`src/rtl/mc6820_pia.sv`:
```
// MC6820 peripheral interface adapter: two 8-bit ports with direction, output and
// control registers, Cx1/Cx2 edge flags, Cx2 handshake/pulse outputs and active-low IRQs.
module mc6820_pia (
  input  logic       enable,
  input  logic       reset_n,
  input  logic [7:0] DI,
  output logic [7:0] DO,
  input  logic [7:0] PAI,
  output logic [7:0] PAO,
  input  logic [7:0] PBI,
  output logic [7:0] PBO,
  input  logic       CA1,
  input  logic       CB1,
  input  logic       CA2I,
  output logic       CA2O,
  input  logic       CB2I,
  output logic       CB2O,
  input  logic [2:0] CS,
  input  logic [1:0] RS,
  input  logic       rw,
  output logic       irqA,
  output logic       irqB
);

  localparam int unsigned DW = 8;
  localparam logic [2:0] CS_SEL = 3'b011;

  logic [DW-1:0] ddra, ora, cra;
  logic [DW-1:0] ddrb, orb, crb;
  logic ca1_s1, ca1_s2, ca2_s1, ca2_s2;
  logic cb1_s1, cb1_s2, cb2_s1, cb2_s2;
  logic ca2_hs, cb2_hs;
  logic ca2_hs_nxt, cb2_hs_nxt;

  logic sel, rd, wr;
  logic porta_acc, portb_acc;
  logic clr_a, clr_b, trig_a, trig_b;
  logic ca1_act, ca2_act, cb1_act, cb2_act;
  logic [DW-1:0] portb_val;

  assign sel       = (CS == CS_SEL);
  assign rd        = sel & rw;
  assign wr        = sel & ~rw;
  assign porta_acc = (RS == 2'b00) & cra[2];
  assign portb_acc = (RS == 2'b10) & crb[2];
  assign clr_a     = rd & porta_acc;
  assign clr_b     = rd & portb_acc;
  assign trig_a    = clr_a;
  assign trig_b    = wr & portb_acc;

  // Sampled-edge detection: s1 is the current sample, s2 the previous one
  assign ca1_act = cra[1] ? (ca1_s1 & ~ca1_s2) : (~ca1_s1 & ca1_s2);
  assign ca2_act = cra[4] ? (ca2_s1 & ~ca2_s2) : (~ca2_s1 & ca2_s2);
  assign cb1_act = crb[1] ? (cb1_s1 & ~cb1_s2) : (~cb1_s1 & cb1_s2);
  assign cb2_act = crb[4] ? (cb2_s1 & ~cb2_s2) : (~cb2_s1 & cb2_s2);

  assign portb_val = (orb & ddrb) | (PBI & ~ddrb);

  assign PAO  = ora & ddra;
  assign PBO  = orb & ddrb;
  assign CA2O = ~cra[5] | (cra[4] ? cra[3] : ca2_hs);
  assign CB2O = ~crb[5] | (crb[4] ? crb[3] : cb2_hs);
  assign irqA = ~((cra[7] & cra[0]) | (cra[6] & cra[3] & ~cra[5]));
  assign irqB = ~((crb[7] & crb[0]) | (crb[6] & crb[3] & ~crb[5]));

  // Handshake/pulse state; a Cx1 edge beats a same-cycle trigger in handshake mode
  always_comb begin
    ca2_hs_nxt = 1'b1;
    cb2_hs_nxt = 1'b1;
    if (cra[5] & ~cra[4]) begin
      if (cra[3])       ca2_hs_nxt = ~trig_a;
      else if (ca1_act) ca2_hs_nxt = 1'b1;
      else if (trig_a)  ca2_hs_nxt = 1'b0;
      else              ca2_hs_nxt = ca2_hs;
    end
    if (crb[5] & ~crb[4]) begin
      if (crb[3])       cb2_hs_nxt = ~trig_b;
      else if (cb1_act) cb2_hs_nxt = 1'b1;
      else if (trig_b)  cb2_hs_nxt = 1'b0;
      else              cb2_hs_nxt = cb2_hs;
    end
  end

  always_comb begin
    DO = '0;
    if (rd) begin
      case (RS)
        2'b00:   DO = cra[2] ? PAI : ddra;
        2'b01:   DO = cra;
        2'b10:   DO = crb[2] ? portb_val : ddrb;
        default: DO = crb;
      endcase
    end
  end

  always_ff @(posedge enable) begin
    if (reset_n) begin
      ddra   <= '0;
      ora    <= '0;
      cra    <= '0;
      ddrb   <= '0;
      orb    <= '0;
      crb    <= '0;
      ca2_hs <= 1'b1;
      cb2_hs <= 1'b1;
      ca1_s1 <= CA1;
      ca1_s2 <= CA1;
      ca2_s1 <= CA2I;
      ca2_s2 <= CA2I;
      cb1_s1 <= CB1;
      cb1_s2 <= CB1;
      cb2_s1 <= CB2I;
      cb2_s2 <= CB2I;
    end else begin
      ca1_s1 <= CA1;
      ca1_s2 <= ca1_s1;
      ca2_s1 <= CA2I;
      ca2_s2 <= ca2_s1;
      cb1_s1 <= CB1;
      cb1_s2 <= cb1_s1;
      cb2_s1 <= CB2I;
      cb2_s2 <= cb2_s1;
      ca2_hs <= ca2_hs_nxt;
      cb2_hs <= cb2_hs_nxt;
      if (wr) begin
        case (RS)
          2'b00:   if (cra[2]) ora <= DI; else ddra <= DI;
          2'b01:   cra[5:0] <= DI[5:0];
          2'b10:   if (crb[2]) orb <= DI; else ddrb <= DI;
          default: crb[5:0] <= DI[5:0];
        endcase
      end
      // Flags: set wins over a same-cycle clearing read
      cra[7] <= ca1_act | (cra[7] & ~clr_a);
      cra[6] <= (ca2_act & ~cra[5]) | (cra[6] & ~clr_a);
      crb[7] <= cb1_act | (crb[7] & ~clr_b);
      crb[6] <= (cb2_act & ~crb[5]) | (crb[6] & ~clr_b);
    end
  end

endmodule

```
`config.mk`:
```
export PLATFORM = asap7
export DESIGN_NAME = mc6820_pia
export DESIGN_NICKNAME = d
export VERILOG_FILES = /design/src/rtl/mc6820_pia.sv
export SDC_FILE = /design/constraint.sdc
export NUM_CORES = 1
export LEC_CHECK = 0
export BUFFER_PORTS_ARGS = -buffer_cell BUFx2_ASAP7_75t_R
export CORE_MARGIN = 1.5
export CORE_UTILIZATION = 60
export CORNER = TC
export CTS_BUF_LIST = BUFx2_ASAP7_75t_R BUFx4_ASAP7_75t_R BUFx8_ASAP7_75t_R
export CTS_CLUSTER_DIAMETER = 20
export DETAILED_ROUTE_END_ITERATION = 7
export PLACE_DENSITY_LB_ADDON = 0.25
export SLEW_MARGIN = 15
export SYNTH_ARGS = -nofsm -noshare
export SYNTH_HDL_FRONTEND = slang
export SYNTH_SLANG_ARGS = --single-unit
export TNS_END_PERCENT = 5
```
`constraint.sdc`:
```
# times in ps, capacitances in fF
create_clock -name enable -period 980 [get_ports enable]
set_input_delay 294 -clock enable [delete_from_list [all_inputs] [get_ports enable]]
set_output_delay 294 -clock enable [all_outputs]
set_load 3 [all_outputs]
```
==> reports/results.tsv, run 1 <==
stage	metric	value	unit
outcome	outcome	completed	
die	rows	31	
clocking	clockBufferDepth	2	
yosys	syn_nets	394	
die	die_area	135	µm²
placement	portBuffers	63	
route	via_count	3455	
route	viasPerCell	7.24	
final_layout	fin_nets	448	
timing	period_share	86.6	%
power_and_ir_drop	power.static_leakage	46.3	nW
timing	tns	0	ps
clocking	cts_buffers	9	
yosys	syn-cell-area	44.6	µm²
yosys	synthAdderAreaFrac	0	%
worst_setup_path	slowest_stage	OR3x1	
clocking	path_clk_slew	26	ps
route	first_iter_violations	95	
yosys	synth_area_leaders	DFFHQNx1, OA211x2, OR3x1	
yosys	yosys.area.top_type_share	37.9	%
grt	grt_pass1_wl	1500	µm
timing	fmax	1180	MHz
clocking	cts_hold_buf	0	
clocking	clk_latency	60	ps
final_layout	multi_input_area	24.0	µm²
route	wl_per_cell	2.03	µm
placement	dp_hpwl	732	µm
grt	grt_usage	8.66	%
worst_setup_path	crit_required	686	ps
route	route.detailed.drc	0	
power_and_ir_drop	vdd_drop_max	613	µV
timing	skew	4.06	ps
worst_setup_path	path_class	in2out	
die	dieWidth	11.6	µm
timing	fin_crit	849	ps
yosys	synthXorXnorAreaFrac	0	%
worst_setup_path	r2r_slack	683	ps
yosys	syn_avg_cell_area	0.125	µm²
clocking	root_buffer	BUFx2	
yosys	synthCells	358	
power_and_ir_drop	power	126	µW
timing	setup_viol	0	
yosys	synth_top_area_cell	DFFHQNx1	
clocking	cts_sinks	58	
flow_run	drv_cap	0	
route	drtAntennaViolNets	0	
final_layout	drive_above_1_share	40.2	%
timing	worstMarginPinSlew	196	ps
die	start_util	62.1	%
die	die_y	11.6	µm
worst_setup_path	max_stage_delay	83	ps
timing	final_hold_viol_count	0	
yosys	ys.warnings.count	1	
route	first_pass_iters	2	
yosys	synth_seq_area_share	37.9	%
yosys	synth-seq-cells	58	
route	wirelength	968	µm
die	io_pins	64	
worst_setup_path	critPathLaunchType	input pin	
worst_hold_path	hold_path_class	reg2reg	
yosys	yosysUniqueCellTypes	26	
grt	grt_pass1_vias	3189	
power_and_ir_drop	p_per_area	2500	nW/µm²
final_layout	final_core_util	70.0	%
yosys	synthSimpleGateAreaFrac	24.6	%
die	coreArea	71.9	µm²
timing	maxSlewHeadroom	38.8	%
yosys	synth_comb_area_leader	compound AO/OA/AOI/OAI gates	
grt	grt_max_degree	37	
placement	dp_cells	463	
final_layout	diodes	0	
placement	place.gp.congestion	0.557	
worst_setup_path	end_kind	output port	
final_layout	finalNonFillerCells	477	
worst_setup_path	path_cells	BUFx2, INVx1, OR3x1, NOR2x1, OA31x2, BUFx2	
clocking	post_cts_resize_count	0	
clocking	h-tree-depth	3	
final_layout	syn_to_final_growth	12.8	%
timing	drv_slew	0	
yosys	synth_compound_area_share	29.1	%
timing	grt_setup_unrepaired	false	
final_layout	ff_latch_area	16.9	µm²
worst_setup_path	cp_data_arrival_time	555	ps
grt	gr-total-overflow	0	
final_layout	fill_cells	408	
clocking	postCtsSetupBuffers	0	
worst_setup_path	critPathMaxFanout	27	
worst_setup_path	critPathMostFrequentCell	BUFx2	
clocking	tritoncts	done	
-- cell type report --
class / count / share of cell area [%]
multi-input combinational: 237 / 47.6
tap: 62 / 3.59
sequential: 58 / 33.6
clock buffer: 14 / 2.23
timing repair buffer: 64 / 9.30
inverter: 42 / 3.65
-- per-stage QoR --
| stage | area (µm²) | hold WS, ps | setup slack (ps) |
|---|---|---|---|
| final | 50.3 | 68.1 | 131 |
| after global routing | 50.3 | 71.1 | 121 |
| after CTS | 50.3 | 68.3 | 133 |
| after detailed placement | 49.2 | 69.0 | 133 |
| after global placement | 49.2 | 68.2 | 138 |
| after floorplan | 44.6 | 65.6 | 225 |
-- power by group --
part	leakage, nW	switching, mW	total, mW	internal [mW]
Combinational	32.4	0.00771	0.0139	0.00615
Sequential	12.8	0.00142	0.0725	0.0710
Clock	1.13	0.0227	0.0392	0.0165
-- synthesized netlist by cell type --
library cell	instances
AO221x1	1
OR3x1	36
AND2x2	16
AO22x1	1
OR5x1	4
BUFx6f	2
INVx1	42
AOI21x1	5
OA211x2	51
OR2x2	1
DFFHQNx1	58
AO21x1	24
BUFx2	17
AO32x1	2
AND4x1	2
OR4x1	1
AND3x1	5
NAND3x1	1
NOR2x1	25
AOI22x1	2
BUFx3	1
OAI21x1	7
NAND2x1	32
BUFx12f	1
OA21x2	16
OA31x2	5
-- routing by layer --
layer / wire, µm / share of wire (%) / global-route usage (%)
M2: 351 / 36 / 18.9
M3: 451 / 47 / 16.9
M4: 106 / 11 / 2.62
M5: 59 / 6.1 / 3.91
M6: 0 / 0 / 0
M7: 0 / 0 / 0
-- flip-flops by register name, summed over array words and instances (netlist names) --
name,cells
cra,8
cb2_s1,1
crb,8
cb1_s2,1
ca2_s2,1
ddra,8
ca1_s1,1
cb2_s2,1
cb2_hs,1
ora,8
cb1_s1,1
ddrb,8
orb,8
ca2_s1,1
ca1_s2,1
ca2_hs,1
-- final timing paths --
kind,endpoint,from,cells after the start
min,ca2_s2,ca2_s1,2
max,DO[1],RS[1],6
max reg2reg,ora[5],cra[2],4
min reg2reg,ca2_s2,ca2_s1,2
-- placed cells by master, fill, tap and decap left out, types with 4 or more instances in the layout --
| cell type | netlist | layout |
|---|---|---|
| BUFx2 | 17 | 76 |
| DFFHQNx1 | 58 | 58 |
| OA211x2 | 51 | 51 |
| INVx1 | 42 | 42 |
| OR3x1 | 36 | 36 |
| NAND2x1 | 32 | 32 |
| NOR2x1 | 25 | 25 |
| AO21x1 | 24 | 24 |
| AND2x2 | 16 | 16 |
| OA21x2 | 16 | 16 |
| OAI21x1 | 7 | 7 |
| AND3x1 | 5 | 5 |
| OA31x2 | 5 | 5 |
| AOI21x1 | 5 | 5 |
| OR5x1 | 4 | 4 |
-- critical path, delay by kind of cell --
family | cells | cell delay [ps]
buffers and inverters | 3 | 113
AO/OA/AOI/OAI | 1 | 34
AND/OR/NAND/NOR | 2 | 107
-- cells by family after synthesis --
group / Yosys count
AOI/OAI and AO/OA: 114
DFF: 58
buffers and inverters: 63
and+or+nand+nor: 123
Power figures use the tool's default switching activity.
==> run 2, diff against run 1 <==
--- a/config.mk
+++ b/config.mk
@@ -5,13 +5,13 @@
 export SDC_FILE = /design/constraint.sdc
 export NUM_CORES = 1
 export LEC_CHECK = 0
-export BUFFER_PORTS_ARGS = -buffer_cell BUFx2_ASAP7_75t_R
 export CORE_MARGIN = 1.5
 export CORE_UTILIZATION = 60
 export CORNER = TC
 export CTS_BUF_LIST = BUFx2_ASAP7_75t_R BUFx4_ASAP7_75t_R BUFx8_ASAP7_75t_R
 export CTS_CLUSTER_DIAMETER = 20
 export DETAILED_ROUTE_END_ITERATION = 7
+export DONT_BUFFER_PORTS = 1
 export PLACE_DENSITY_LB_ADDON = 0.25
 export SLEW_MARGIN = 15
 export SYNTH_ARGS = -nofsm -noshare
==> reports/results.tsv, run 2 (synthesized netlist as in run 1, its figures left out) <==
stage	metric	value	unit
outcome	outcome	completed	
clocking	post_cts_resize_count	0	
clocking	root_buffer	BUFx2	
clocking	h-tree-depth	3	
power_and_ir_drop	internal_power	98.5	µW
final_layout	layout_common_cells	DFFHQNx1, OA211x2, INVx1	
timing	setup_viol	0	
grt	grt_pass1_wl	1500	µm
worst_setup_path	rr_worst_depth	4	
die	die_y	11.6	µm
die	rows	31	
clocking	cts_hold_buf	0	
final_layout	diodes	0	
route	first_pass_iters	4	
power_and_ir_drop	p_clk_share	36.6	%
final_layout	fin_nets	385	
power_and_ir_drop	p_sw	30.6	µW
clocking	cts_buffers	9	
flow_run	drv_cap	0	
route	wl_m2	344	µm
worst_setup_path	critPathLaunchType	input pin	
die	start_util	62.1	%
die	io_pins	64	
timing	skew	5.23	ps
route	first_iter_violations	110	
route	wl_per_cell	2.33	µm
final_layout	final_core_util	64.1	%
timing	maxSlewHeadroom	40.2	%
timing	fmax	1320	MHz
timing	grt_setup_unrepaired	false	
timing	period_share	77.2	%
route	wl_m4	107	µm
worst_setup_path	critPathMaxFanout	27	
worst_setup_path	crit_required	686	ps
worst_setup_path	timing.rr.end	ora[6]	
timing	tns	0	ps
final_layout	finalNonFillerCells	415	
worst_setup_path	timing.rr.start	cra[2]	
worst_hold_path	hold_path_class	reg2reg	
final_layout	mostFrequentLayoutCell	DFFHQNx1	
die	die_area	135	µm²
worst_setup_path	critPathLaunch	RS[1]	
route	via_count	3286	
clocking	clk_latency	61	ps
placement	portBuffers	0	
route	m3_length	457	µm
placement	dp_cells	400	
worst_setup_path	r2r_slack	686	ps
clocking	path_clk_slew	28	ps
placement	place.gp.congestion	0.549	
power_and_ir_drop	switching_share	23.7	%
grt	gr-total-overflow	0	
route	route.detailed.drc	0	
clocking	postCtsSetupBuffers	0	
clocking	tritoncts	done	
grt	grt_max_degree	29	
power_and_ir_drop	power	129	µW
worst_setup_path	path_class	in2out	
timing	drv_slew	0	
power_and_ir_drop	comb_power_share	7.3	%
power_and_ir_drop	p_per_area	2800	nW/µm²
route	drtAntennaViolNets	0	
clocking	cts_sinks	58	
clocking	clockBufferDepth	2	
worst_setup_path	crit_end	DO[5]	
timing	worst_hold_slack	68.2	ps
power_and_ir_drop	vdd_drop_max	724	µV
worst_setup_path	cp_data_arrival_time	462	ps
power_and_ir_drop	seqPwrFrac	56.1	%
die	dieWidth	11.6	µm
placement	dp_hpwl	732	µm
timing	fin_crit	756	ps
route	viasPerCell	7.92	
grt	grt_usage	8.67	%
final_layout	drive_above_1_share	29.7	%
route	wirelength	969	µm
timing	worstMarginPinSlew	191	ps
worst_setup_path	end_kind	output port	
grt	grt_pass1_vias	2959	
final_layout	syn_to_final_growth	3.33	%
timing	final_hold_viol_count	0	
die	coreArea	71.9	µm²
power_and_ir_drop	power.static_leakage	40.8	nW
run 2: changes by cell type in the layout (fill, tap and decap cells not counted):
cell	before	now
BUFx8	1	4
BUFx2	76	9
INVx2	0	2
run 2: power by group through the flow:
| stage | sequential (mW) | clock, mW | combinational, mW |
|---|---|---|---|
| after floorplan | 0.0752 | 0 | 0.00993 |
| after global placement | 0.0754 | 0 | 0.00921 |
| after detailed placement | 0.0755 | 0 | 0.00928 |
| after CTS | 0.0725 | 0.0473 | 0.00931 |
| after global routing | 0.0726 | 0.0496 | 0.00979 |
| final | 0.0725 | 0.0473 | 0.00937 |
run 2: worst min path at each step:
stage                 from      to  cells after the start
finish              ca1_s1  ca1_s2                      2
CTS                 ca1_s1  ca1_s2                      2
floorplan           ca2_s1  ca2_s2                      2
global route        ca1_s1  ca1_s2                      2
detailed placement  ca1_s1  ca1_s2                      2
global placement    ca2_s1  ca2_s2                      2
run 2: through the flow:
stage | worst slack [ps] | cell area, µm²
5_1_grt | 217 | 46.1
6_report | 224 | 46.1
3_5_place_dp | 230 | 44.6
2_1_floorplan | 225 | 44.6
3_3_place_gp | 233 | 44.6
4_1_cts | 229 | 46.1
run 2: cell type report:
cell class,instances,area (µm²)
Multi-Input combinational cell,237,24.0
Clock buffer,13,1.36
Clock inverter,2,0.117
Inverter,42,1.84
Fill cell,414,25.8
Tap cell,62,1.81
Sequential cell,58,16.9
Timing Repair Buffer,1,0.0875
run 2: critical path: stages:
cell and delay [ps]:
INVx1 18, OR3x1 78, NOR2x1 24, OA31x2 41
run 2: metal layers:
layer	GRT usage, %	part of all wire (%)	vias to the layer above
M1	-	-	1234
M2	18.5	36	1773
M3	16.9	47	222
M4	3.53	11	57
M5	3.40	6.2	0
M6	0	0	0
M7	0	0	-
==> run 3, diff against run 2 <==
--- a/config.mk
+++ b/config.mk
@@ -5,8 +5,9 @@
 export SDC_FILE = /design/constraint.sdc
 export NUM_CORES = 1
 export LEC_CHECK = 0
+export ABC_AREA = 1
 export CORE_MARGIN = 1.5
-export CORE_UTILIZATION = 60
+export CORE_UTILIZATION = 59
 export CORNER = TC
 export CTS_BUF_LIST = BUFx2_ASAP7_75t_R BUFx4_ASAP7_75t_R BUFx8_ASAP7_75t_R
 export CTS_CLUSTER_DIAMETER = 20
==> constraint.sdc (replaced) <==
# times in ps, capacitances in fF
create_clock -name enable -period 610 [get_ports enable]
set_input_delay 183 -clock enable [delete_from_list [all_inputs] [get_ports enable]]
set_output_delay 183 -clock enable [all_outputs]
set_load 3 [all_outputs]
==> reports/results.tsv, run 3 <==
stage	metric	value	unit
yosys	syn_nets	446	
route	m3_length	461	µm
yosys	synthTopCellsByCount	AO21x1, AOI21x1, DFFHQNx1	
placement	portBuffers	0	
route	viasPerCell	7.18	
power_and_ir_drop	switching_share	26.9	%
final_layout	syn_to_final_growth	1.40	%
worst_setup_path	timing.rr.end	orb[2]	
power_and_ir_drop	p_sw	55.7	µW
flow_run	drv_cap	0	
power_and_ir_drop	comb_power_share	7.6	%
worst_setup_path	r2r_slack	331	ps
timing	tns	0	ps
route	route.detailed.drc	0	
timing	setup_viol	0	
clocking	cts_hold_buf	0	
yosys	syn-cell-area	53.3	µm²
route	highest_layer	M5	
worst_setup_path	timing.rr.start	crb[2]	
worst_setup_path	cp_data_arrival_time	332	ps
route	first_iter_violations	93	
timing	period_share	84.4	%
placement	post_dp_cell_area	52.6	µm²
route	wirelength	1010	µm
yosys	synth_seq_area_share	31.7	%
yosys	synth_top_area_cell	DFFHQNx1	
final_layout	final_core_util	62.3	%
grt	grt_pass1_vias	3084	
clocking	clk_latency	61	ps
final_layout	fin_nets	429	
worst_setup_path	cp_top_family	buffers and inverters	
worst_setup_path	rr_worst_depth	6	
final_layout	drive_above_1_share	10.3	%
yosys	synth_flop_cell	DFFHQNx1	
die	die_y	12.5	µm
power_and_ir_drop	p_per_area	3840	nW/µm²
timing	maxSlewHeadroom	29.5	%
route	via_count	3344	
die	die_area	156	µm²
outcome	outcome	completed	
clocking	postCtsSetupBuffers	0	
yosys	synthCells	410	
worst_hold_path	min_from	crb[5]	
clocking	h-tree-depth	3	
die	start_util	61.4	%
grt	grt_pass1_wl	1550	µm
grt	gr-total-overflow	0	
grt	grt_max_degree	90	
worst_setup_path	cp_num_buf_inv	1	
worst_setup_path	path_class	in2out	
worst_hold_path	hold_path_class	reg2reg	
yosys	synthAdderAreaFrac	0	%
die	io_pins	64	
power_and_ir_drop	vdd_drop_max	945	µV
final_layout	layout_common_cells	AO21x1, AOI21x1, DFFHQNx1	
yosys	async_reset_ff_share	0	%
worst_setup_path	crit_required	427	ps
clocking	clockBufferDepth	2	
power_and_ir_drop	power	208	µW
yosys	syn_avg_cell_area	0.130	µm²
route	wl_m4	93	µm
timing	final_hold_viol_count	0	
power_and_ir_drop	seqPwrFrac	55.5	%
power_and_ir_drop	power.static_leakage	42.9	nW
clocking	tritoncts	done	
timing	grt_setup_unrepaired	false	
route	wl_m2	410	µm
clocking	cts_sinks	58	
route	drtAntennaViolNets	0	
yosys	synth-seq-cells	58	
power_and_ir_drop	p_clk_share	36.8	%
final_layout	diodes	0	
die	dieWidth	12.5	µm
worst_setup_path	critPathMaxFanout	8	
worst_hold_path	hold_depth	2	
worst_setup_path	max_stage_delay	60	ps
yosys	synth_area_leaders	DFFHQNx1, AOI21x1, NAND3x1	
timing	fin_crit	515	ps
worst_setup_path	critPathLaunchType	input pin	
yosys	synthXorXnorAreaFrac	0	%
yosys	synth_compound_area_share	27.0	%
clocking	path_clk_slew	29	ps
worst_setup_path	cp.depth	4	
grt	grt_usage	7.96	%
placement	dp_hpwl	747	µm
clocking	post_cts_resize_count	0	
timing	skew	5.55	ps
yosys	yosysUniqueCellTypes	26	
final_layout	design_area	54.0	µm²
die	rows	34	
timing	drv_slew	0	
clocking	root_buffer	BUFx2	
yosys	yosys.area.top_type_share	31.7	%
worst_setup_path	end_kind	output port	
worst_hold_path	hold_end	crb[5]	
yosys	synthSimpleGateAreaFrac	32.5	%
power_and_ir_drop	internal_power	152	µW
yosys	synth_comb_area_leader	simple AND/OR/NAND/NOR gates	
route	first_pass_iters	4	
die	coreArea	86.8	µm²
worst_setup_path	path_cells	NAND2x1, NOR3x1, INVx1, AOI21x1	
placement	place.gp.congestion	0.548	
timing	fmax	1940	MHz
route	wl_per_cell	2.16	µm
clocking	cts_buffers	9	
timing	worstMarginPinSlew	226	ps
yosys	ys.warnings.count	1	
worst_setup_path	slowest_stage	INVx1	
[run 3: cell types whose count changed after synthesis, sizes merged, moves of 9 or more]
cell	previous run	this run
AND2	16	5
OA21	16	5
AO21	24	64
NAND3	1	46
BUF	21	31
INV	42	33
NOR2	25	51
OA211	51	0
OR3	36	8
AOI21	5	64
[run 3: final cells by class]
cell class | count | area [µm²]
clock buffers | 12 | 1.18
clock inverters | 4 | 0.292
fillers | 481 | 32.7
inverters | 33 | 1.65
multi-input cells | 288 | 31.7
flip-flops and latches | 58 | 16.9
well taps | 68 | 1.98
repair buffers | 3 | 0.321
[run 3: routing by layer]
layer  global-route usage [%]  vias up
M7                          0        -
M6                          0        0
M5                       2.65        0
M4                       3.39       36
M3                       14.6      162
M2                       18.3     1807
M1                          -     1339
[run 3: worst reg2reg max path: stages (launching register included)]
cell	delay, ps
DFFHQNx1	74
INVx1	30
NAND3x2	31
INVx2	39
BUFx3	48
AO21x1	29
AOI21x1	14
[run 3: power by group through the flow]
stage	Combinational (mW)	Clock, mW	Sequential (mW)
6_report	0.0159	0.0764	0.115
5_1_grt	0.0167	0.0804	0.115
4_1_cts	0.0159	0.0767	0.115
3_5_place_dp	0.0158	0	0.120
3_3_place_gp	0.0156	0	0.120
2_1_floorplan	0.0225	0	0.120
[run 3: stage by stage]
stage | hold slack (ps) | worst slack, ps | instances
3_3_place_gp | 65.0 | 97.1 | 450
5_1_grt | 66.7 | 86.1 | 466
2_1_floorplan | 64.3 | 116 | 410
3_5_place_dp | 65.6 | 96.0 | 450
4_1_cts | 65.2 | 95.9 | 466
6_report | 65.2 | 95.4 | 466
[run 3: worst max-delay path by stage]
stage | start | to | slack [ps]
floorplan | RS[1] | DO[1] | 116
global placement | CS[1] | DO[3] | 97
detailed placement | CS[1] | DO[1] | 96
CTS | CS[1] | DO[1] | 96
global route | CS[1] | DO[4] | 86
finish | CS[1] | DO[5] | 95
[run 3: logic make-up after synthesis]
| group | Yosys count |
|---|---|
| DFF | 58 |
| buffers and inverters | 64 |
| and+or+nand+nor | 148 |
| AOI/OAI and AO/OA | 140 |
